$ cat src/rtl/gpp_pkg.sv
// Shared definitions for the data-memory arbiter: default widths, requester indices, FSM encoding.
// Pure declarations; no latency or backpressure of its own.
package gpp_pkg;

    localparam int ADDR_W_DEF = 10;
    localparam int DATA_W_DEF = 16;

    localparam int REQ_LOAD  = 0;
    localparam int REQ_CTRL  = 1;
    localparam int REQ_STACK = 2;

    typedef enum logic [1:0] {
        S_IDLE   = 2'd0,
        S_ACCESS = 2'd1,
        S_RDATA  = 2'd2
    } state_t;

    // Reduce a value in 0..5 to its index modulo 3.
    function automatic logic [1:0] wrap3(input logic [2:0] v);
        return (v >= 3'd3) ? 2'(v - 3'd3) : v[1:0];
    endfunction

endpackage

$ cat src/rtl/dmem_arbiter_if.sv
// Requester and memory-port bundle for the data-memory arbiter.
// Requesters hold req/we/addr/wdata until gnt; the memory answers reads one cycle after mem_en.
interface dmem_arbiter_if
    import gpp_pkg::*;
#(
    parameter int ADDR_W = ADDR_W_DEF,
    parameter int DATA_W = DATA_W_DEF
);
    logic [2:0]          req;
    logic [2:0]          we;
    logic [3*ADDR_W-1:0] addr;
    logic [3*DATA_W-1:0] wdata;
    logic [2:0]          gnt;
    logic [2:0]          rvalid;
    logic [DATA_W-1:0]   rdata;
    logic [2:0]          err;
    logic                mem_en;
    logic                mem_we;
    logic [ADDR_W-1:0]   mem_addr;
    logic [DATA_W-1:0]   mem_wdata;
    logic [DATA_W-1:0]   mem_rdata;
    logic                busy;

    modport slave (
        input  req, we, addr, wdata, mem_rdata,
        output gnt, rvalid, rdata, err, mem_en, mem_we, mem_addr, mem_wdata, busy
    );

    modport master (
        output req, we, addr, wdata, mem_rdata,
        input  gnt, rvalid, rdata, err, mem_en, mem_we, mem_addr, mem_wdata, busy
    );
endinterface

$ cat src/rtl/dmem_arbiter_rr_pick3.sv
// Combinational round-robin pick among three requesters, searching from ptr and wrapping 2 -> 0.
// Zero latency; no backpressure, any=0 when nothing is requested.
module rr_pick3
    import gpp_pkg::*;
(
    input  logic [2:0] req,
    input  logic [1:0] ptr,
    output logic [2:0] win,
    output logic [1:0] idx,
    output logic       any
);
    logic [1:0] cand;

    always_comb begin
        win  = 3'b000;
        idx  = 2'd0;
        any  = 1'b0;
        cand = 2'd0;
        for (int k = 0; k < 3; k++) begin
            cand = wrap3({1'b0, ptr} + 3'(k));
            if (!any && req[cand]) begin
                any      = 1'b1;
                idx      = cand;
                win[cand] = 1'b1;
            end
        end
    end

endmodule

$ cat src/rtl/dmem_arbiter.sv
// Round-robin arbiter giving three requesters one shared data-memory port; gnt 2 cycles after req, rvalid 1 later.
// Losers simply keep req high and are reconsidered each time the FSM returns to IDLE.
module dmem_arbiter
    import gpp_pkg::*;
#(
    parameter int ADDR_W = ADDR_W_DEF,
    parameter int DATA_W = DATA_W_DEF,
    parameter int DEPTH  = 1024
) (
    input  logic          clk,
    input  logic          rst,
    dmem_arbiter_if.slave bus
);
    localparam logic [31:0] DEPTH_U = 32'(DEPTH);

    state_t            state;
    logic [1:0]        ptr;
    logic [1:0]        idx;
    logic              lat_we;
    logic [ADDR_W-1:0] lat_addr;
    logic [DATA_W-1:0] lat_wdata;

    logic [2:0]        gnt_q;
    logic [2:0]        err_q;
    logic [2:0]        rvalid_q;
    logic              mem_en_q;

    logic [2:0]        pick_win;
    logic [1:0]        pick_idx;
    logic              pick_any;

    logic              sel_we;
    logic [ADDR_W-1:0] sel_addr;
    logic [DATA_W-1:0] sel_wdata;
    logic              sel_in_range;

    rr_pick3 u_pick (
        .req (bus.req),
        .ptr (ptr),
        .win (pick_win),
        .idx (pick_idx),
        .any (pick_any)
    );

    always_comb begin
        sel_we       = bus.we[pick_idx];
        sel_addr     = bus.addr[int'(pick_idx)*ADDR_W +: ADDR_W];
        sel_wdata    = bus.wdata[int'(pick_idx)*DATA_W +: DATA_W];
        sel_in_range = ({{(32-ADDR_W){1'b0}}, sel_addr} < DEPTH_U);
    end

    always_ff @(posedge clk or negedge rst) begin
        if (!rst) begin
            state     <= S_IDLE;
            ptr       <= 2'd0;
            idx       <= 2'd0;
            lat_we    <= 1'b0;
            lat_addr  <= '0;
            lat_wdata <= '0;
            gnt_q     <= 3'b000;
            err_q     <= 3'b000;
            rvalid_q  <= 3'b000;
            mem_en_q  <= 1'b0;
        end else begin
            gnt_q    <= 3'b000;
            err_q    <= 3'b000;
            rvalid_q <= 3'b000;
            mem_en_q <= 1'b0;
            case (state)
                S_IDLE: begin
                    if (pick_any) begin
                        idx       <= pick_idx;
                        lat_we    <= sel_we;
                        lat_addr  <= sel_addr;
                        lat_wdata <= sel_wdata;
                        ptr       <= wrap3({1'b0, pick_idx} + 3'd1);
                        gnt_q     <= pick_win;
                        // Out-of-range accesses still get a grant so the requester can retire.
                        if (sel_in_range) mem_en_q <= 1'b1;
                        else              err_q    <= pick_win;
                        state     <= S_ACCESS;
                    end
                end
                S_ACCESS: begin
                    if (mem_en_q && !lat_we) begin
                        rvalid_q <= 3'b001 << idx;
                        state    <= S_RDATA;
                    end else begin
                        state    <= S_IDLE;
                    end
                end
                S_RDATA: state <= S_IDLE;
                default: state <= S_IDLE;
            endcase
        end
    end

    assign bus.gnt       = gnt_q;
    assign bus.err       = err_q;
    assign bus.rvalid    = rvalid_q;
    assign bus.mem_en    = mem_en_q;
    assign bus.mem_we    = mem_en_q & lat_we;
    assign bus.mem_addr  = mem_en_q ? lat_addr  : '0;
    assign bus.mem_wdata = mem_en_q ? lat_wdata : '0;
    // Memory data is already registered one cycle after mem_en, so it is forwarded directly.
    assign bus.rdata     = (state == S_RDATA) ? bus.mem_rdata : '0;
    assign bus.busy      = (state != S_IDLE);

endmodule

$ cat src/flat_wrapper.sv
// flat-port wrapper written by rule: the top's interface ports become plain ports
module dmem_arbiter_flat import gpp_pkg::*;
#(
    parameter int ADDR_W = ADDR_W_DEF,
    parameter int DATA_W = DATA_W_DEF,
    parameter int DEPTH  = 1024
)
  (clk, rst, bus_req, bus_we, bus_addr, bus_wdata, bus_mem_rdata, bus_gnt, bus_rvalid, bus_rdata, bus_err, bus_mem_en, bus_mem_we, bus_mem_addr, bus_mem_wdata, bus_busy);
  dmem_arbiter_if #(.ADDR_W(ADDR_W), .DATA_W(DATA_W)) bus_i ();
  input  logic clk;
  input  logic rst;
  input wire logic [$bits(bus_i.req)-1:0] bus_req;
  input wire logic [$bits(bus_i.we)-1:0] bus_we;
  input wire logic [$bits(bus_i.addr)-1:0] bus_addr;
  input wire logic [$bits(bus_i.wdata)-1:0] bus_wdata;
  input wire logic [$bits(bus_i.mem_rdata)-1:0] bus_mem_rdata;
  output wire logic [$bits(bus_i.gnt)-1:0] bus_gnt;
  output wire logic [$bits(bus_i.rvalid)-1:0] bus_rvalid;
  output wire logic [$bits(bus_i.rdata)-1:0] bus_rdata;
  output wire logic [$bits(bus_i.err)-1:0] bus_err;
  output wire logic [$bits(bus_i.mem_en)-1:0] bus_mem_en;
  output wire logic [$bits(bus_i.mem_we)-1:0] bus_mem_we;
  output wire logic [$bits(bus_i.mem_addr)-1:0] bus_mem_addr;
  output wire logic [$bits(bus_i.mem_wdata)-1:0] bus_mem_wdata;
  output wire logic [$bits(bus_i.busy)-1:0] bus_busy;
  assign bus_i.req = bus_req;
  assign bus_i.we = bus_we;
  assign bus_i.addr = bus_addr;
  assign bus_i.wdata = bus_wdata;
  assign bus_i.mem_rdata = bus_mem_rdata;
  assign bus_gnt = bus_i.gnt;
  assign bus_rvalid = bus_i.rvalid;
  assign bus_rdata = bus_i.rdata;
  assign bus_err = bus_i.err;
  assign bus_mem_en = bus_i.mem_en;
  assign bus_mem_we = bus_i.mem_we;
  assign bus_mem_addr = bus_i.mem_addr;
  assign bus_mem_wdata = bus_i.mem_wdata;
  assign bus_busy = bus_i.busy;
  dmem_arbiter #(.ADDR_W(ADDR_W), .DATA_W(DATA_W), .DEPTH(DEPTH)) u_core (.clk(clk), .rst(rst), .bus(bus_i));
endmodule
$ cat config.mk
export PLATFORM = asap7
export DESIGN_NAME = dmem_arbiter_flat
export DESIGN_NICKNAME = d
export VERILOG_FILES = /design/src/rtl/gpp_pkg.sv /design/src/rtl/dmem_arbiter_if.sv /design/src/rtl/dmem_arbiter_rr_pick3.sv /design/src/rtl/dmem_arbiter.sv /design/src/flat_wrapper.sv
export SDC_FILE = /design/constraint.sdc
export NUM_CORES = 1
export LEC_CHECK = 0
export BUFFER_PORTS_ARGS = -buffer_cell BUFx2_ASAP7_75t_R
export CORE_MARGIN = 3
export CORE_UTILIZATION = 30
export CORNER = BC
export DETAILED_ROUTE_END_ITERATION = 10
export GPL_TIMING_DRIVEN = 0
export HOLD_SLACK_MARGIN = 5.0
export PLACE_DENSITY_LB_ADDON = 0.08
export SYNTH_ARGS = -nofsm -noshare
export SYNTH_HDL_FRONTEND = slang
export SYNTH_SLANG_ARGS = --single-unit
export TNS_END_PERCENT = 5
$ cat constraint.sdc
# times in ps, capacitances in fF
create_clock -name clk -period 220 [get_ports clk]
set_input_delay 11 -clock clk [delete_from_list [all_inputs] [get_ports clk]]
set_output_delay 11 -clock clk [all_outputs]
set_load 2 [all_outputs]
$ cat asap7_excerpts/config.mk
# Some lines of asap7/config.mk
# The design's config.mk overrides what is set with ?=.
export DONT_USE_CELLS          = *x1p*_ASAP7* *xp*_ASAP7*
export DONT_USE_CELLS          += SDF* ICG*
export IO_PLACER_H             ?= M4
export IO_PLACER_V             ?= M5
export MIN_ROUTING_LAYER       ?= M2
export MIN_CLK_ROUTING_LAYER   ?= M4
export MAX_ROUTING_LAYER       ?= M7
$ cat asap7_excerpts/tech.lef
# Some lines of asap7/lef/asap7_tech_1x_201209.lef
LAYER M2
  TYPE ROUTING ;
  DIRECTION HORIZONTAL ;
  WIDTH 0.018 ;
  PITCH 0.045 0.036 ;
END M2
LAYER M3
  TYPE ROUTING ;
  DIRECTION VERTICAL ;
  PITCH 0.036 ;
  WIDTH 0.018 ;
END M3
LAYER M4
  TYPE ROUTING ;
  DIRECTION HORIZONTAL ;
  PITCH 0.048 ;
  WIDTH 0.024 ;
END M4
LAYER M5
  TYPE ROUTING ;
  DIRECTION VERTICAL ;
  PITCH 0.048 ;
  WIDTH 0.024 ;
END M5
LAYER M6
  TYPE ROUTING ;
  DIRECTION HORIZONTAL ;
  PITCH 0.064 ;
  WIDTH 0.032 ;
END M6
LAYER M7
  TYPE ROUTING ;
  DIRECTION VERTICAL ;
  PITCH 0.064 ;
  WIDTH 0.032 ;
  TYPE ROUTING ;
  DIRECTION VERTICAL ;
END M7
# Some lines of asap7/lef/asap7sc7p5t_28_R_1x_220121a.lef
SITE asap7sc7p5t
  CLASS CORE ;
  SIZE 0.054 BY 0.270 ;
END asap7sc7p5t
$ cat asap7_excerpts/setRC.tcl
# Some lines of asap7/setRC.tcl
# Resistance in kohm and capacitance in fF, per um of wire. Final timing uses extracted values instead.
set_layer_rc -layer M2 -resistance 4.62311E-02 -capacitance 1.84542E-01
set_layer_rc -layer M3 -resistance 3.63251E-02 -capacitance 1.53955E-01
set_layer_rc -layer M4 -resistance 2.03083E-02 -capacitance 1.89434E-01
set_layer_rc -layer M5 -resistance 1.93005E-02 -capacitance 1.71593E-01
set_layer_rc -layer M6 -resistance 1.18619E-02 -capacitance 1.76146E-01
set_layer_rc -layer M7 -resistance 1.25311E-02 -capacitance 1.47030E-01
set_wire_rc -signal -resistance 3.23151E-02 -capacitance 1.73323E-01
set_wire_rc -clock -resistance 5.13971E-02 -capacitance 1.44549E-01
$ cat asap7_excerpts/cells.lib
/* Excerpt of the cell library that the flow read, with its values unchanged. Cells: for some kinds
   of gate, the type with the most total area after synthesis of run 1. Some cells of the worst
   setup path after layout of run 1 are included. Some of that path's arcs have their delay table,
   with only the index points near the path's slews and loads. Where several tables fit an arc's
   edges, the slowest sets its delay; tables that set no delay on this path are left out. The other
   tables are samples, cut to their first index points. All files have the units and conditions of
   the first. Everything else is left out. */
/* asap7/lib/NLDM/asap7sc7p5t_AO_RVT_FF_nldm_211120.lib.gz */
library (asap7sc7p5t_AO_RVT_FF_nldm_211120) {
  delay_model : table_lookup;
  capacitive_load_unit (1,ff);
  leakage_power_unit : "1pW";
  time_unit : "1ps";
  voltage_unit : "1V";
  nom_temperature : 0;
  nom_voltage : 0.77;
  operating_conditions (PVT_0P77V_0C) {
    process : 1;
    temperature : 0;
    voltage : 0.77;
  }
  lu_table_template (delay_template_7x7_x1) {
    variable_1 : input_net_transition;
    variable_2 : total_output_net_capacitance;
  }
  cell (AO222x2_ASAP7_75t_R) {
    area : 0.17496;
    pin (Y) {
      direction : output;
      function : "(A1 * A2) + (B1 * B2) + (C1 * C2)";
      timing () {
        related_pin : "B1";
        timing_sense : positive_unate;
        timing_type : combinational;
        when : "(A1 * !A2 * B2 * !C1 * !C2)";
        cell_rise (delay_template_7x7_x1) {
          index_1 ("10, 20, 40, 80");
          index_2 ("1.44, 2.88, 5.76");
          values ( \
            "20.4051, 23.1771, 27.7997", \
            "23.4655, 26.2288, 30.8451", \
            "28.305, 31.1031, 35.7991", \
            "34.7586, 37.6443, 42.4019" \
          );
        }
      }
    }
    pin (A1) {
      direction : input;
      capacitance : 0.612009;
    }
    pin (A2) {
      direction : input;
      capacitance : 0.577875;
    }
    pin (B1) {
      direction : input;
      capacitance : 0.608173;
    }
    pin (B2) {
      direction : input;
      capacitance : 0.561761;
    }
    pin (C1) {
      direction : input;
      capacitance : 0.652363;
    }
    pin (C2) {
      direction : input;
      capacitance : 0.609353;
    }
  }
  cell (AO22x1_ASAP7_75t_R) {
    area : 0.13122;
    leakage_power () {
      value : 71.8776;
    }
    pin (Y) {
      direction : output;
      function : "(A1 * A2) + (B1 * B2)";
    }
    pin (A1) {
      direction : input;
      capacitance : 0.415121;
    }
    pin (A2) {
      direction : input;
      capacitance : 0.451093;
    }
    pin (B1) {
      direction : input;
      capacitance : 0.439486;
    }
    pin (B2) {
      direction : input;
      capacitance : 0.466129;
    }
  }
}
/* asap7/lib/NLDM/asap7sc7p5t_INVBUF_RVT_FF_nldm_220122.lib.gz */
library (asap7sc7p5t_INVBUF_RVT_FF_nldm_211120) {
  lu_table_template (delay_template_7x7_x1) {
    variable_1 : input_net_transition;
    variable_2 : total_output_net_capacitance;
  }
  cell (BUFx2_ASAP7_75t_R) {
    area : 0.0729;
    pin (Y) {
      direction : output;
      function : "A";
      timing () {
        related_pin : "A";
        timing_sense : positive_unate;
        timing_type : combinational;
        cell_rise (delay_template_7x7_x1) {
          index_1 ("20, 40");
          index_2 ("5.76, 11.52");
          values ( \
            "23.4934, 31.2509", \
            "27.2907, 35.1222" \
          );
        }
      }
    }
    pin (A) {
      direction : input;
      capacitance : 0.577042;
    }
  }
  cell (INVx2_ASAP7_75t_R) {
    area : 0.05832;
    pin (Y) {
      direction : output;
      function : "!A";
      timing () {
        related_pin : "A";
        timing_sense : negative_unate;
        timing_type : combinational;
        cell_rise (delay_template_7x7_x1) {
          index_1 ("20, 40");
          index_2 ("2.88, 5.76");
          values ( \
            "11.2629, 15.8389", \
            "14.9511, 21.1601" \
          );
        }
      }
    }
    pin (A) {
      direction : input;
      capacitance : 1.32045;
    }
  }
}
/* asap7/lib/NLDM/asap7sc7p5t_SIMPLE_RVT_FF_nldm_211120.lib.gz */
library (asap7sc7p5t_SIMPLE_RVT_FF_nldm_250407) {
  lu_table_template (delay_template_7x7) {
    variable_1 : input_net_transition;
    variable_2 : total_output_net_capacitance;
  }
  cell (AND2x2_ASAP7_75t_R) {
    area : 0.08748;
    cell_leakage_power : 91.3895;
    leakage_power () {
      value : 91.3895;
    }
    pin (Y) {
      direction : output;
      function : "(A * B)";
      timing () {
        related_pin : "B";
        timing_sense : positive_unate;
        timing_type : combinational;
        cell_rise (delay_template_7x7) {
          index_1 ("10, 20");
          index_2 ("2.88, 5.76, 11.52");
          values ( \
            "18.5079, 22.8394, 30.7643", \
            "21.1732, 25.5252, 33.439" \
          );
        }
      }
    }
    pin (A) {
      direction : input;
      capacitance : 0.565527;
    }
    pin (B) {
      direction : input;
      capacitance : 0.577011;
    }
  }
}
/* asap7/lib/NLDM/asap7sc7p5t_SEQ_RVT_FF_nldm_220123.lib */
library (asap7sc7p5t_SEQ_RVT_FF_nldm_220123) {
  lu_table_template (delay_template_7x7) {
    variable_1 : input_net_transition;
    variable_2 : total_output_net_capacitance;
  }
  power_lut_template (passive_power_template_7x1) {
    variable_1 : input_transition_time;
  }
  cell (DFFASRHQNx1_ASAP7_75t_R) {
    area : 0.37908;
    leakage_power () {
      value : 190.671;
    }
    pin (QN) {
      direction : output;
      function : "IQN";
      timing () {
        related_pin : "CLK";
        timing_sense : non_unate;
        timing_type : rising_edge;
        cell_rise (delay_template_7x7) {
          index_1 ("10, 20");
          index_2 ("0.72, 1.44");
          values ( \
            "38.459, 42.001", \
            "41.1668, 44.7092" \
          );
        }
      }
    }
    pin (CLK) {
      direction : input;
      capacitance : 0.503152;
      internal_power () {
        when : "(!D * !RESETN * !SETN * !QN)";
        rise_power (passive_power_template_7x1) {
          index_1 ("5, 10, 20");
          values ( \
            "0.3345, 0.32966, 0.324972" \
          );
        }
      }
    }
    pin (D) {
      direction : input;
      capacitance : 0.623429;
    }
    pin (RESETN) {
      direction : input;
      capacitance : 0.802909;
    }
    pin (SETN) {
      direction : input;
      capacitance : 1.16446;
    }
    ff (IQN,IQNN) {
      clear : "!SETN";
      clocked_on : "CLK";
      next_state : "!D";
      preset : "!RESETN";
    }
  }
}
Use of the excerpt's cells after synthesis of run 1
{"cell_type": "DFFASRHQNx1", "n": 39, "area_um2": 14.784}
{"cell_type": "AO22x1", "n": 27, "area_um2": 3.543}
{"cell_type": "AO222x2", "n": 16, "area_um2": 2.799}
{"cell_type": "AND2x2", "n": 29, "area_um2": 2.537}
{"cell_type": "BUFx2", "n": 21, "area_um2": 1.531}
{"cell_type": "INVx2", "n": 1, "area_um2": 0.058}
{"cell_type": "types not in the excerpt (22)", "n": 137, "area_um2": 11.518}
{"cell_type": "all cells", "n": 270, "area_um2": 36.771}

Cell delays on the worst setup path of the routed design of run 1
Extracted parasitics: loads include the wires, and delays are computed at the effective capacitance, not at the whole load.
{"block": "layout_path_start", "kind": "reg2reg", "launch_clk_at_ps": 41.5}
{"cell_type": "DFFASRHQNx1", "arc": "CLK -> QN", "edges": "rise -> rise", "input_wire_delay_ps": 0.0, "input_transition_ps": 16.9, "fanout": 1, "load_fF": 0.71, "arc_delay_ps": 40.3, "t_out_ps": 81.8}
{"cell_type": "BUFx3", "arc": "A -> Y", "edges": "rise -> rise", "input_wire_delay_ps": 0.0, "input_transition_ps": 13.0, "fanout": 9, "load_fF": 6.54, "arc_delay_ps": 19.1, "t_out_ps": 100.9}
{"cell_type": "AND2x2", "arc": "B -> Y", "edges": "rise -> rise", "input_wire_delay_ps": 0.2, "input_transition_ps": 16.6, "fanout": 3, "load_fF": 2.98, "arc_delay_ps": 20.3, "t_out_ps": 121.3}
{"cell_type": "OAI21x1", "arc": "B -> Y", "edges": "rise -> fall", "input_wire_delay_ps": 0.4, "input_transition_ps": 13.4, "fanout": 6, "load_fF": 5.89, "arc_delay_ps": 19.0, "t_out_ps": 140.7}
{"cell_type": "INVx2", "arc": "A -> Y", "edges": "fall -> rise", "input_wire_delay_ps": 0.7, "input_transition_ps": 32.0, "fanout": 5, "load_fF": 4.02, "arc_delay_ps": 15.5, "t_out_ps": 156.8}
{"cell_type": "AND2x2", "arc": "A -> Y", "edges": "rise -> rise", "input_wire_delay_ps": 0.4, "input_transition_ps": 20.3, "fanout": 7, "load_fF": 6.17, "arc_delay_ps": 24.1, "t_out_ps": 181.3}
{"cell_type": "BUFx2", "arc": "A -> Y", "edges": "rise -> rise", "input_wire_delay_ps": 1.0, "input_transition_ps": 23.8, "fanout": 10, "load_fF": 8.45, "arc_delay_ps": 26.6, "t_out_ps": 208.9}
{"cell_type": "AO222x2", "arc": "B1 -> Y", "edges": "rise -> rise", "input_wire_delay_ps": 2.8, "input_transition_ps": 31.3, "fanout": 1, "load_fF": 0.70, "arc_delay_ps": 24.8, "t_out_ps": 236.5}
{"block": "layout_path_end", "arrival_time_ps": 236.5, "required_time_ps": 248.8, "path_slack_ps": 12.3}

==> results of run 1 <==
[cell type report]
type                    count  area [um^2]  area share [%]
multi-input cells         159         17.8            30.2
repair buffers            233         17.0            29.0
flip-flops and latches     39         14.8            25.2
well taps                  80         2.33            3.97
plain buffers              26         2.14            3.65
inverters                  44         1.98            3.37
tie cells                  42         1.84            3.13
clock buffers               8        0.889            1.51
[report_power, final]
part / internal, mW / switching, mW
logic: 0.578 / 0.536
registers: 0.430 / 0.0892
clock network: 0.0966 / 0.0868
total: 1.10 / 0.712
[kinds of logic (layout without fill, tap and decap cells)]
logic type / after synthesis / after routing
simple gates: 81 / 81
compound gates: 78 / 78
buf+inv: 70 / 311
flops: 39 / 39
other cells: 2 / 42
[registers in the layout (all words and copies together), names as in the netlist]
name / cells
u_core.bus.gnt: 3
u_core.bus.mem_en: 1
u_core.bus.rvalid: 3
u_core.idx: 1
u_core.lat_addr: 10
u_core.lat_wdata: 16
u_core.lat_we: 1
u_core.ptr: 2
u_core.state: 2
[critical path: cells and delay by family, from the launching register on]
kind	cells	cell delay (ps)
buffers and inverters	3	61
and+or+nand+nor	2	44
AOI/OAI and AO/OA	2	44
DFF	1	40
[path summary, 6_finish.rpt]
kind	startpoint	to	slack [ps]	cells past startpoint
min	bus_req[0]	u_core.bus.gnt[1]	7	3
min reg2reg	u_core.idx[1]	u_core.bus.rvalid[0]	45	1
max reg2reg	u_core.state[0]	u_core.lat_wdata[0]	12	7
max	u_core.state[0]	u_core.lat_wdata[0]	12	7
min in group asynchronous	rst	u_core.lat_wdata[3]	12	3
max in group asynchronous	rst	u_core.lat_wdata[4]	156	4
[Yosys cell counts (3+ instances only)]
cell	number	area [um^2]
INVx1	42	1.84
DFFASRHQNx1	39	14.8
AND2x2	29	2.54
NOR2x1	28	2.45
AO22x1	27	3.54
BUFx2	21	1.53
AND3x1	19	1.66
AO222x2	16	2.80
OA21x2	12	1.22
AO221x2	8	1.28
AO21x1	4	0.350
AO221x1	4	0.583
AOI21x1	3	0.350
BUFx6f	3	0.437
[layer usage]
metal | global-route usage (%) | vias up | share of wire [%]
M1 | - | 1456 | -
M4 | 5.15 | 85 | 18
M3 | 9.91 | 226 | 39
M2 | 10.5 | 1881 | 33
M7 | 0 | - | 0
M6 | 0 | 0 | 0
M5 | 3.36 | 2 | 10
[placed cells by master, fill, tap and decap left out, types with 5 or more instances in the layout]
cell type,synthesis,layout
AND2x2,29,29
AND3x1,19,19
AO221x2,8,8
AO222x2,16,16
AO22x1,27,27
BUFx2,21,254
BUFx4,0,5
DFFASRHQNx1,39,39
INVx1,42,42
NOR2x1,28,28
OA21x2,12,12
TIEHIx1,1,39
[what timing repair did]
| action | in CTS | in global routing |
|---|---|---|
| hold buffers | 79 | 0 |
| endpoints found under the setup margin | 0 | 5 |
| setup buffers | 0 | 2 |
| hold endpoints to repair | 66 | 0 |
[metrics by stage]
step           cells  setup WS (ps)  hold WS, ps
6_report         631           12.3         6.68
5_1_grt          631           3.96         5.04
4_1_cts          629           2.61         5.75
3_5_place_dp     542           8.65         29.5
3_3_place_gp     542           9.04         29.4
2_1_floorplan    310           26.5        -5.90
==> results.md, run 1 <==
Timing:
- The number of failing hold endpoints at the final stage is 0.
- The post-route minimum period is 208 ps.
- Setup repair after global routing left no endpoint under its margin.
- The setup TNS after final layout is 0 ps.
- The worst path uses between 90% and 100% of the clock period.
- Headroom to the max-slew limit came out at 58.6%.
- At the pin with the least slew margin, the transition time is between 100 and 150 ps.
- The count of pins over their slew limit is 0.
- Between clock sinks in the finished design, the worst skew comes to 1.92 ps.
- Setup violations remaining at the end of the flow were counted as 0.
- The top achievable clock speed is roughly 4800 MHz.

Clock network:
- No sink is reached through more buffers than the 2 on the longest clock path.
- In this run the number of H-tree levels came out at 2.
- The post-cts sizing count is 0.
- The source-to-sink clock delay at the later pin of the worst-skew pair is around 42 ps.
- After clock tree synthesis, the clock-pin slew on the worst setup and hold paths is between 15 and 20 ps.
- The clock net in this run drives a total of 39 sinks.
- The root buffer cell chosen for the clock tree is BUFx4.
- In this run, CTS created clock tree buffers numbering 5.
- TritonCTS built the clock tree.

Critical path:
- The endpoint class of the critical path is a register.
- The library cell contributing the largest single delay on the critical path is DFFASRHQNx1.
- The critical path is of the register to register type.
- Traced cell by cell, the critical path runs through BUFx3 > AND2x2 > OAI21x1 > INVx2 > AND2x2 > BUFx2 > AO222x2.
- In this run the worst path has a maximum fanout of 10.
- The most numerous cell type found on the critical path is AND2x2.
- The startpoint kind of the worst setup timing path is a register.
- The largest single stage delay on the critical path is about 40 ps.
- STA puts the critical path data required time at roughly 250 ps.
- The arrival time at the worst endpoint is approximately 240 ps.

Synthesis:
- The most used flip-flop cell after synthesis is DFFASRHQNx1.
- In the synthesized netlist, the number of instances is between 200 and 300.
- The portion of the post-synthesis area used by sequential elements is about two fifths.
- The average size of a mapped cell is ~0.14 um^2.
- The post-synthesis cell type count is 28.
- In this run, synthesis produced a sequential element count of 39.
- The share of the synthesized area in compound gates (AO/OA/AOI/OAI) is between 20 and 30%.
- The fraction of the mapped netlist area in simple logic gates is just under 20%.
- Of the total synthesized cell area, the portion taken by XOR and XNOR cells is 0%.
- The number of warnings issued by yosys is 1.
- Of the total synthesized cell area, the portion taken by full adders, half adders and majority gates is 0%.
- The total standard cell area after synthesis is roughly 37 um^2.
- After synthesis, the largest family of logic cells by area is compound AO/OA/AOI/OAI gates.
- For this run, asynchronously set or reset flops after synthesis account for 100%.

Power:
- Across the VDD grid, the largest voltage drop is between 10 and 15 mV.
- The power density of the placed cells is just over 30000 nW/um^2.
- The analysis attributes to cell leakage a power of 28.1 nW.
- The design draws ~1.8 mW.

Detailed routing:
- The mean number of vias per cell is about 5.8.
- The final wirelength is 1.45 mm.
- The number of nets with antenna violations after detailed routing is 0.
- After detailed routing, the M4 layer carries between 200 and 300 um of wire.
- The first-iteration detailed-routing DRC count is 53.
- The via total after detailed routing is 3650.
- Summed over all nets, wire length on M3 after detailed routing comes to about 560 um.
- The first-pass iteration count of the detailed router is 4.
- After detailed routing, the wire length on M2 is approximately 470 um.
- After detailed routing, the average wire length per cell comes to around 2.3 um.
- The post-route DRC violation count is 0.

GRT:
- The total overflow left after global routing is 0.
- The pin count of the biggest net entering global routing is 39.
- The global-route wire length before repair is a little over 2 mm.
- The via count of the first global-routing pass is approximately 3700.
- The overall routing resource usage is 5.79%.

Finish:
- The total inserted antenna cells is 0.
- The filler cells instantiated in the layout total about 700.
- Of the cells placed in the final design, the portion with a size suffix greater than 1 is about three fifths.
- The area growth from synthesis to layout is 59.8%.
- Once layout is complete, the utilization of the core stands at roughly half.
- The total number of nets in the final design is between 600 and 700.
- The post-layout instance area is between 50 and 60 um^2.

Placed design:
- The number of port buffers is 152.
- After detailed placement, the total cell area comes to a little over 50 um^2.
- The half-perimeter wire length of the detailed placement result is about 1.2 mm.
- Routability-driven placement finished with a final weighted congestion of 0.499.

Floorplan:
- The chip width is 17.1 um.
- The placeable core region is around 120 um^2.
- The count of pins on the block boundary is around 160.
- The floorplan has 40 rows.
- The die footprint is between 200 and 300 um^2.
- Once the floorplan was initialized, standard cells occupied 30.9% of the core.
- The die height is around 17 um.

Hold path:
- The type of the most critical hold path is input pin to register.

Run status:
- The run finished with clean final reports.

Run:
- The max-capacitance violation count is 0.
Note: power is estimated with default switching activity, not from simulation.
==> run 2, diff against run 1 <==
- SYNTH_HIERARCHICAL: not set -> 1
- SYNTH_MINIMUM_KEEP_SIZE: not set -> 0
==> results.md, run 2 <==
Run status:
- The run finished, with violations left.
- The checks that failed: setup timing.

Critical path:
- The worst register-to-register path begins at u_core/ptr[0].
- The data required time of the worst path was 249 ps (about the same).
- Walking the worst path, the cells encountered are INVx2 > INVx2 > AO21x1 > AOI221x1 > INVx2 > AND2x4 > BUFx6f > AO221x1 > OA21x2.
- The maximum net fanout on the critical path is 10 (unchanged).
- The worst setup path is captured at a register.
- The biggest cell delay along the critical path is 48 ps (+7 ps).
- The arrival time at the worst endpoint is 251 ps (+14 ps).
- The startpoint kind of the worst setup timing path is a register.
- The cell that appears most often on the critical path is INVx2.
- The library cell contributing the largest single delay on the critical path is DFFASRHQNx1.
- The critical path start-end classification is register to register.
- The start point of the critical path is u_core/ptr[0].

Synthesis:
- The number of instances in the synthesized netlist is 298 (+10%).
- The top cell type's share of synthesized area is 39.7% (-0.50 points).
- The fraction of the mapped netlist area in simple logic gates is 20.7% (+1.3 points).
- The number of warnings issued by yosys is 34 (+33).
- Ranked by total cell area, the synthesized netlist is headed by DFFASRHQNx1 40%, AO221x1 10%, OA21x2 7.8%.
- The proportion of register bits with asynchronous set or reset after synthesis is 100% (unchanged).
- The share of the synthesized area in compound gates (AO/OA/AOI/OAI) is 26.8% (-2.1 points).
- The portion of the post-synthesis area used by sequential elements is 39.7% (-0.50 points).
- The post-synthesis register bit count is 40 (+2.6%).
- The biggest area contributor in the post-synthesis netlist is DFFASRHQNx1.
- The post-synthesis cell type count is 25 (-11%).
- By count the netlist is led by 43 x INVx1, 40 x DFFASRHQNx1, 33 x AND2x2.
- The share of synthesized cell area in full adder, half adder and majority cells is 0% (unchanged).
- The average size of a mapped cell came to 0.128 um^2 (-5.9%).
- The xor and xnor area share after synthesis is 0% (unchanged).
- The most used flip-flop cell after synthesis is DFFASRHQNx1.
- The total standard cell area after synthesis is 38.2 um^2 (+3.8%).
- Among all cell types in the netlist, the one instantiated most often is INVx1.
- After synthesis, the largest family of logic cells by area is compound AO/OA/AOI/OAI gates.

Clock network:
- Clock tree synthesis selected as its root buffer the cell BUFx4.
- The source-to-sink clock delay at the later pin of the worst-skew pair is 42 ps (about the same).
- The total number of clock tree sinks is 40 (+2.6%).
- The CTS H-tree depth is 2 (unchanged).
- The number of buffers added by the clock tree synthesis step is 5 (unchanged).
- The buffer depth of the longest clock path is 2 (unchanged).
- The CTS tree is built.
- The clock transition at the registers of the reported paths is 18 ps (about the same).

Run:
- The max-capacitance violation count is 0 (unchanged).

GRT:
- The total global routing overflow is 0 (unchanged).
- The global-route wire length before repair is 2.05 mm (-1.0%).
- The via count of the first global-routing pass is 3647 (-0.11%).
- The overall routing resource usage is 5.56% (-0.24 points).
- The pin count of the biggest net entering global routing is 39 (unchanged).

Power:
- The power density of the placed cells came to 33400 nW/um^2 (+8.0%).
- The leakage component of the power is 30.0 nW (+6.5%).
- The total power consumption of the routed design is 1.99 mW (+9.6%).
- The maximum VDD drop is 14.4 mV (+33%).

Floorplan:
- The count of pins on the block boundary is 156 (unchanged).
- The number of core rows is 40 (unchanged).
- The placeable core region came to 121 um^2 (+2.0%).
- The die footprint was 299 um^2 (+2.5%).
- The die height is 17.3 um (+1.2%).
- The chip width is 17.3 um (+1.2%).
- The effective utilization at floorplan is 31.5% (+0.57 points).

Placed design:
- The number of port buffers was 152 (unchanged).
- The post-placement cell area was 53.4 um^2 (+2.8%).
- The routability-driven placement congestion ratio is 0.517 (+3.6%).
- The half-perimeter wire length of the detailed placement result came to 1.16 mm (-0.60%).

Detailed routing:
- The number of nets with antenna violations after detailed routing is 0 (unchanged).
- The first-pass iteration count of the detailed router is 3 (-1).
- The first-iteration detailed-routing DRC count is 96 (+81%).
- The final wirelength came to 1.42 mm (-1.9%).
- The mean number of vias per cell was 5.77 (-0.25%).
- The post-route DRC violation count is 0 (unchanged).
- The wire length per cell was 2.19 um (-4.5%).
- The via total after detailed routing came to 3739 (+2.4%).

Timing:
- The slew at the pin closest to its max-slew limit is 137 ps (+5.15 ps).
- The number of failing hold endpoints at the final stage came to 0 (unchanged).
- The post-route minimum period came to 221 ps (+13.8 ps).
- The setup slack of the critical path after layout is -1.48 ps (-13.8 ps).
- Setup repair after global routing could not meet its margin everywhere.
- The final cycle utilization of the critical path is 101% (+6.3 points).
- The worst setup skew after layout is 2.45 ps (+0.527 ps).
- The count of pins over their slew limit is 0 (unchanged).
- The top achievable clock speed is 4520 MHz (-6.2%).
- The setup violation total in the final timing report is 5 (+5).
- The relative slew slack is 57.0% (-1.6 points).

Finish:
- The area growth from synthesis to layout is 56.1%.
- Leaving out fill and tap cells, the most frequent cell in the layout is BUFx2.
- The number of flip-flops in the largest register is 16 (unchanged).
- The library cells used most frequently in the layout, excluding fill and tap cells, are 231 x BUFx2, 42 x INVx1, 40 x DFFASRHQNx1, 40 x TIEHIx1, 33 x AND2x2.
- The total inserted antenna cells is 0 (unchanged).
- The post-route core utilization is 49.1% (-0.24 points).
- The fraction of final layout cells sized beyond drive strength 1 is 57.9% (-3.6 points).
- The largest registers in the layout are u_core/lat_wdata x16, u_core/lat_addr x10.
- The filler cell count is 721 (+6.0%).
- The total number of nets in the final design is 669 (+2.6%).
- The register bank with the most flops is u_core/lat_wdata.
- The post-layout instance area was 59.6 um^2 (+1.5%).

Hold path:
- The beginning of the worst hold path is bus_wdata[15].
- The type of the most critical hold path is input pin to register.
==> run 2: cell types whose count changed after synthesis, moves of 4 or more <==
cell     delta
AO221x2     -8
AO21x1     +27
OA21x2     +17
AO221x1    +23
AO22x1     -26
AO222x2    -16
AND2x2      +4
==> run 2: stage by stage <==
stage | setup TNS [ps] | setup WS [ps] | instances | hold WS, ps
6_report | -3.45 | -1.48 | 648 | 6.25
5_1_grt | -187 | -9.66 | 648 | 5.03
4_1_cts | -1.42 | -1.16 | 640 | 5.05
3_5_place_dp | -440 | -22.7 | 571 | 38.1
3_3_place_gp | -447 | -23.5 | 571 | 38.1
2_1_floorplan | 0 | 2.21 | 339 | -5.90
==> run 2: what timing repair did <==
action,4_1_cts,5_1_grt
endpoints found under the hold margin,68,8
gates resized for setup,11,2
pin swaps,1,1
endpoints found under the setup margin,28,27
hold buffers,58,8
setup buffers,3,0
==> run 2: report_power, final <==
part / internal (mW) / switching (mW) / total (mW)
sequential: 0.466 / 0.0899 / 0.556
clock: 0.0932 / 0.0923 / 0.185
combinational: 0.655 / 0.595 / 1.25
total: 1.21 / 0.778 / 1.99
==> run 2: kinds of logic after synthesis <==
| family | Yosys count |
|---|---|
| AOI/OAI and AO/OA | 91 |
| buffers and inverters | 77 |
| DFF | 40 |
| other | 2 |
| and+or+nand+nor | 88 |
==> run 2: layout make-up <==
class	instances	area, um^2	share of cell area, %
Multi-Input combinational cell	179	18.2	30.4
Timing Repair Buffer	221	16.2	27.1
Sequential cell	40	15.2	25.4
Buffer	28	2.77	4.65
Tap cell	80	2.33	3.91
Inverter	49	2.27	3.82
Tie cell	43	1.88	3.15
Clock buffer	7	0.816	1.37
Clock inverter	1	0.0729	0.122
==> run 2: worst paths after layout <==
path	to	slack [ps]	cells after the start
hold / removal	u_core/lat_wdata[15]	6	4
setup / recovery	u_core/lat_wdata[13]	-1	9
hold reg to reg	u_core/bus.rvalid[1]	43	1
min in group asynchronous	u_core/lat_wdata[7]	10	3
setup reg to reg	u_core/lat_wdata[13]	-1	9
max in group asynchronous	u_core/lat_wdata[9]	158	4
==> run 2: metal layers <==
layer / wire (um) / share of wire (%) / GRT usage, % / vias up
M1: - / - / - / 1484
M2: 480 / 34 / 10.0 / 1928
M3: 531 / 37 / 9.09 / 237
M4: 243 / 17 / 4.81 / 88
M5: 161 / 11 / 4.02 / 2
M6: 0 / 0 / 0 / 0
M7: 0 / 0 / 0 / -
==> run 2: worst max-delay path: cells and delay by family, from the launching register on <==
| family | cells | cell delay (ps) |
|---|---|---|
| buffers and inverters | 4 | 55 |
| DFF | 1 | 48 |
| AOI/OAI and AO/OA | 4 | 81 |
| and+or+nand+nor | 1 | 19 |
==> run 3, diff against run 2 <==
==> constraint.sdc (replaced) <==
# times in ps, capacitances in fF
create_clock -name clk -period 220 [get_ports clk]
set_input_delay 22 -clock clk [delete_from_list [all_inputs] [get_ports clk]]
set_output_delay 22 -clock clk [all_outputs]
set_load 2 [all_outputs]
==> results.md, run 3 (same netlist as run 2, synthesis figures left out) <==
Clock network:
- The number of buffers added by the clock tree synthesis step came to 5 (unchanged).
- The CTS H-tree depth is 2 (unchanged).
- The clock transition at the registers of the reported paths came to 18 ps (about the same).
- TritonCTS built the clock tree.
- The total number of clock tree sinks came to 40 (unchanged).
- The buffer depth of the longest clock path is 2 (unchanged).
- The source-to-sink clock delay at the later pin of the worst-skew pair is 42 ps (about the same).
- The clock tree root driver cell is BUFx4.

Placed design:
- The worst setup slack before clock tree synthesis was -22.7 ps (unchanged).
- The post-placement cell area was 53.4 um^2 (unchanged).
- The routability-driven placement congestion ratio is 0.517 (unchanged).
- The number of placed instances with taps included came to 571 (unchanged).
- The number of port buffers is 152 (unchanged).
- The half-perimeter wire length of the detailed placement result came to 1.16 mm (unchanged).

Power:
- The proportion of power drawn by the clock network is 9.4% (about the same).
- The total power consumption of the routed design is 1.98 mW (-0.82%).
- The leakage component of the power came to 28.3 nW (-5.7%).
- The maximum VDD drop was 11.3 mV (-21%).
- The internal power came to 1.20 mW (-0.94%).
- The power density of the placed cells came to 34800 nW/um^2 (+4.1%).
- The register share of total power is 28.1% (+0.2 points).
- The switching power summed over all nets came to 0.773 mW (-0.62%).
- The fraction of power spent switching nets was 39.1% (+0.077 points).
- The portion of total power attributed to combinational logic came to 62.5% (-0.3 points).

Finish:
- The fraction of final layout cells sized beyond drive strength 1 is 54.8% (-3.1 points).
- Relative to the synthesized area, the layout overhead comes to 48.7%.
- The total inserted antenna cells is 0 (unchanged).
- The post-route core utilization is 46.8% (-2.3 points).
- The post-layout instance area is 56.8 um^2 (-4.8%).
- The register bank with the most flops is u_core/lat_wdata.
- In the layout the commonest cells are 192 x BUFx2, 42 x INVx1, 40 x DFFASRHQNx1, 40 x TIEHIx1, 33 x AND2x2.
- The number of flip-flops in the largest register came to 16 (unchanged).
- The library cell used most frequently in the layout, excluding fill and tap cells, is BUFx2.
- The largest registers in the layout are u_core/lat_wdata x16, u_core/lat_addr x10.
- The post-route non-filler standard cell count is 609 (-6.0%).
- The total number of nets in the final design came to 630 (-5.8%).

Detailed routing:
- The first-iteration detailed-routing DRC count came to 69 (-28%).
- The post-route DRC violation count is 0 (unchanged).
- The final wirelength is 1.38 mm (-2.8%).
- The wire length per cell was 2.26 um (+3.4%).
- The via total after detailed routing is 3513 (-6.0%).
- The mean number of vias per cell was 5.77 (about the same).
- The first-pass iteration count of the detailed router is 3 (unchanged).
- The number of nets with antenna violations after detailed routing came to 0 (unchanged).

Floorplan:
- The die height is 17.3 um (unchanged).
- The die footprint is 299 um^2 (unchanged).
- The number of core rows is 40 (unchanged).
- The count of pins on the block boundary is 156 (unchanged).
- The chip width is 17.3 um (unchanged).
- The effective utilization at floorplan is 31.5% (unchanged).
- The placeable core region is 121 um^2 (unchanged).

GRT:
- The pin count of the biggest net entering global routing was 41 (+5.1%).
- The global-route wire length before repair came to 1.98 mm (-3.0%).
- The via count of the first global-routing pass is 3443 (-5.6%).
- The overall routing resource usage is 5.41% (-0.15 points).
- The total global routing overflow was 0 (unchanged).

Critical path:
- The slack of the worst reg-to-reg path was -2 ps (about the same).
- The maximum net fanout on the critical path was 10 (unchanged).
- The number of cells on the worst reg-to-reg path is 9 (unchanged).
- In this run the worst setup path terminates at u_core/lat_wdata[13].
- The critical path starts at u_core/ptr[0].
- The critical path start-end classification is register to register.
- The endpoint class of the critical path is a register.
- The startpoint identified for the worst register-to-register timing path is u_core/ptr[0].
- The data required time of the worst path is 249 ps (about the same).
- The startpoint kind of the worst setup timing path is a register.
- The arrival time at the worst endpoint came to 250 ps (about the same).
- The endpoint identified for the worst register-to-register timing path is u_core/lat_wdata[13].

Timing:
- The setup violation total in the final timing report is 4 (-1).
- The slew at the pin closest to its max-slew limit was 139 ps (+1.20 ps).
- The number of failing hold endpoints at the final stage is 0 (unchanged).
- The setup TNS after final layout was -3.53 ps (-0.0777 ps).
- The worst setup skew after layout is 2.50 ps (+0.0539 ps).
- The count of pins over their slew limit is 0 (unchanged).
- The final cycle utilization of the critical path is 101% (about the same).
- The top achievable clock speed is 4510 MHz (about the same).
- The worst hold slack across all endpoints was 6.07 ps (-0.176 ps).
- The setup slack of the critical path after layout is -1.53 ps (-0.0575 ps).
- Setup repair after global routing could not meet its margin everywhere.
- The post-route minimum period is 222 ps (+0.0575 ps).
- The relative slew slack is 56.7% (-0.38 points).

Run status:
- The run finished, with violations left.
- The checks that failed: setup timing.

Run:
- The max-capacitance violation count is 0 (unchanged).

Hold path:
- The worst hold path belongs to the class input pin to register.
run 3: changes by cell type in the layout (fill, tap and decap cells not counted), sizes merged:
cell	before	now
BUF	256	217
run 3: how the worst min path moves through the flow:
stage	slack [ps]	to	cells after the start	startpoint
floorplan	5	u_core/bus.gnt[0]	0	rst
global placement	38	u_core/ptr[0]	1	u_core/ptr[0]
detailed placement	38	u_core/ptr[0]	1	u_core/ptr[0]
CTS	5	u_core/lat_addr[3]	3	bus_addr[23]
global route	6	u_core/lat_addr[5]	3	bus_addr[25]
finish	6	u_core/lat_addr[5]	3	bus_addr[25]
run 3: power by group through the flow:
stage | clock (mW) | combinational [mW] | sequential [mW]
after floorplan | 0 | 0.922 | 0.555
after global placement | 0 | 1.22 | 0.564
after detailed placement | 0 | 1.22 | 0.565
after CTS | 0.189 | 1.25 | 0.557
after global routing | 0.197 | 1.30 | 0.564
final | 0.185 | 1.23 | 0.556
run 3: cell type report:
type | instances | area [um^2]
fillers | 723 | 64.5
multi-input cells | 179 | 18.2
flip-flops and latches | 40 | 15.2
repair buffers | 182 | 13.3
plain buffers | 28 | 2.77
well taps | 80 | 2.33
inverters | 49 | 2.27
tie cells | 43 | 1.88
clock buffers | 7 | 0.816
clock inverters | 1 | 0.0729
run 3: timing repair:
item,in CTS,in global routing
gates resized for setup,11,2
setup buffers,3,0
pin swaps,1,1
hold buffers,22,5
endpoints found under the setup margin,28,27
hold endpoints to repair,25,5
run 3: worst max-delay path, cell delays in order, from the launching register on:
cell         delay (ps)
DFFASRHQNx1          48
INVx2                10
INVx2                 9
AO21x1               14
AOI221x1             28
INVx2                20
BUFx3                23
AO21x1               15
AO221x1              19
OA21x2               16
run 3: per-layer routing:
metal | part of all wire [%] | routed length (um) | GRT usage [%] | vias to the layer above
M1 | - | - | - | 1406
M2 | 34 | 470 | 9.92 | 1822
M3 | 37 | 515 | 8.75 | 207
M4 | 18 | 243 | 4.81 | 76
M5 | 11 | 146 | 3.71 | 2
M6 | 0 | 0 | 0 | 0
M7 | 0 | 0 | 0 | -
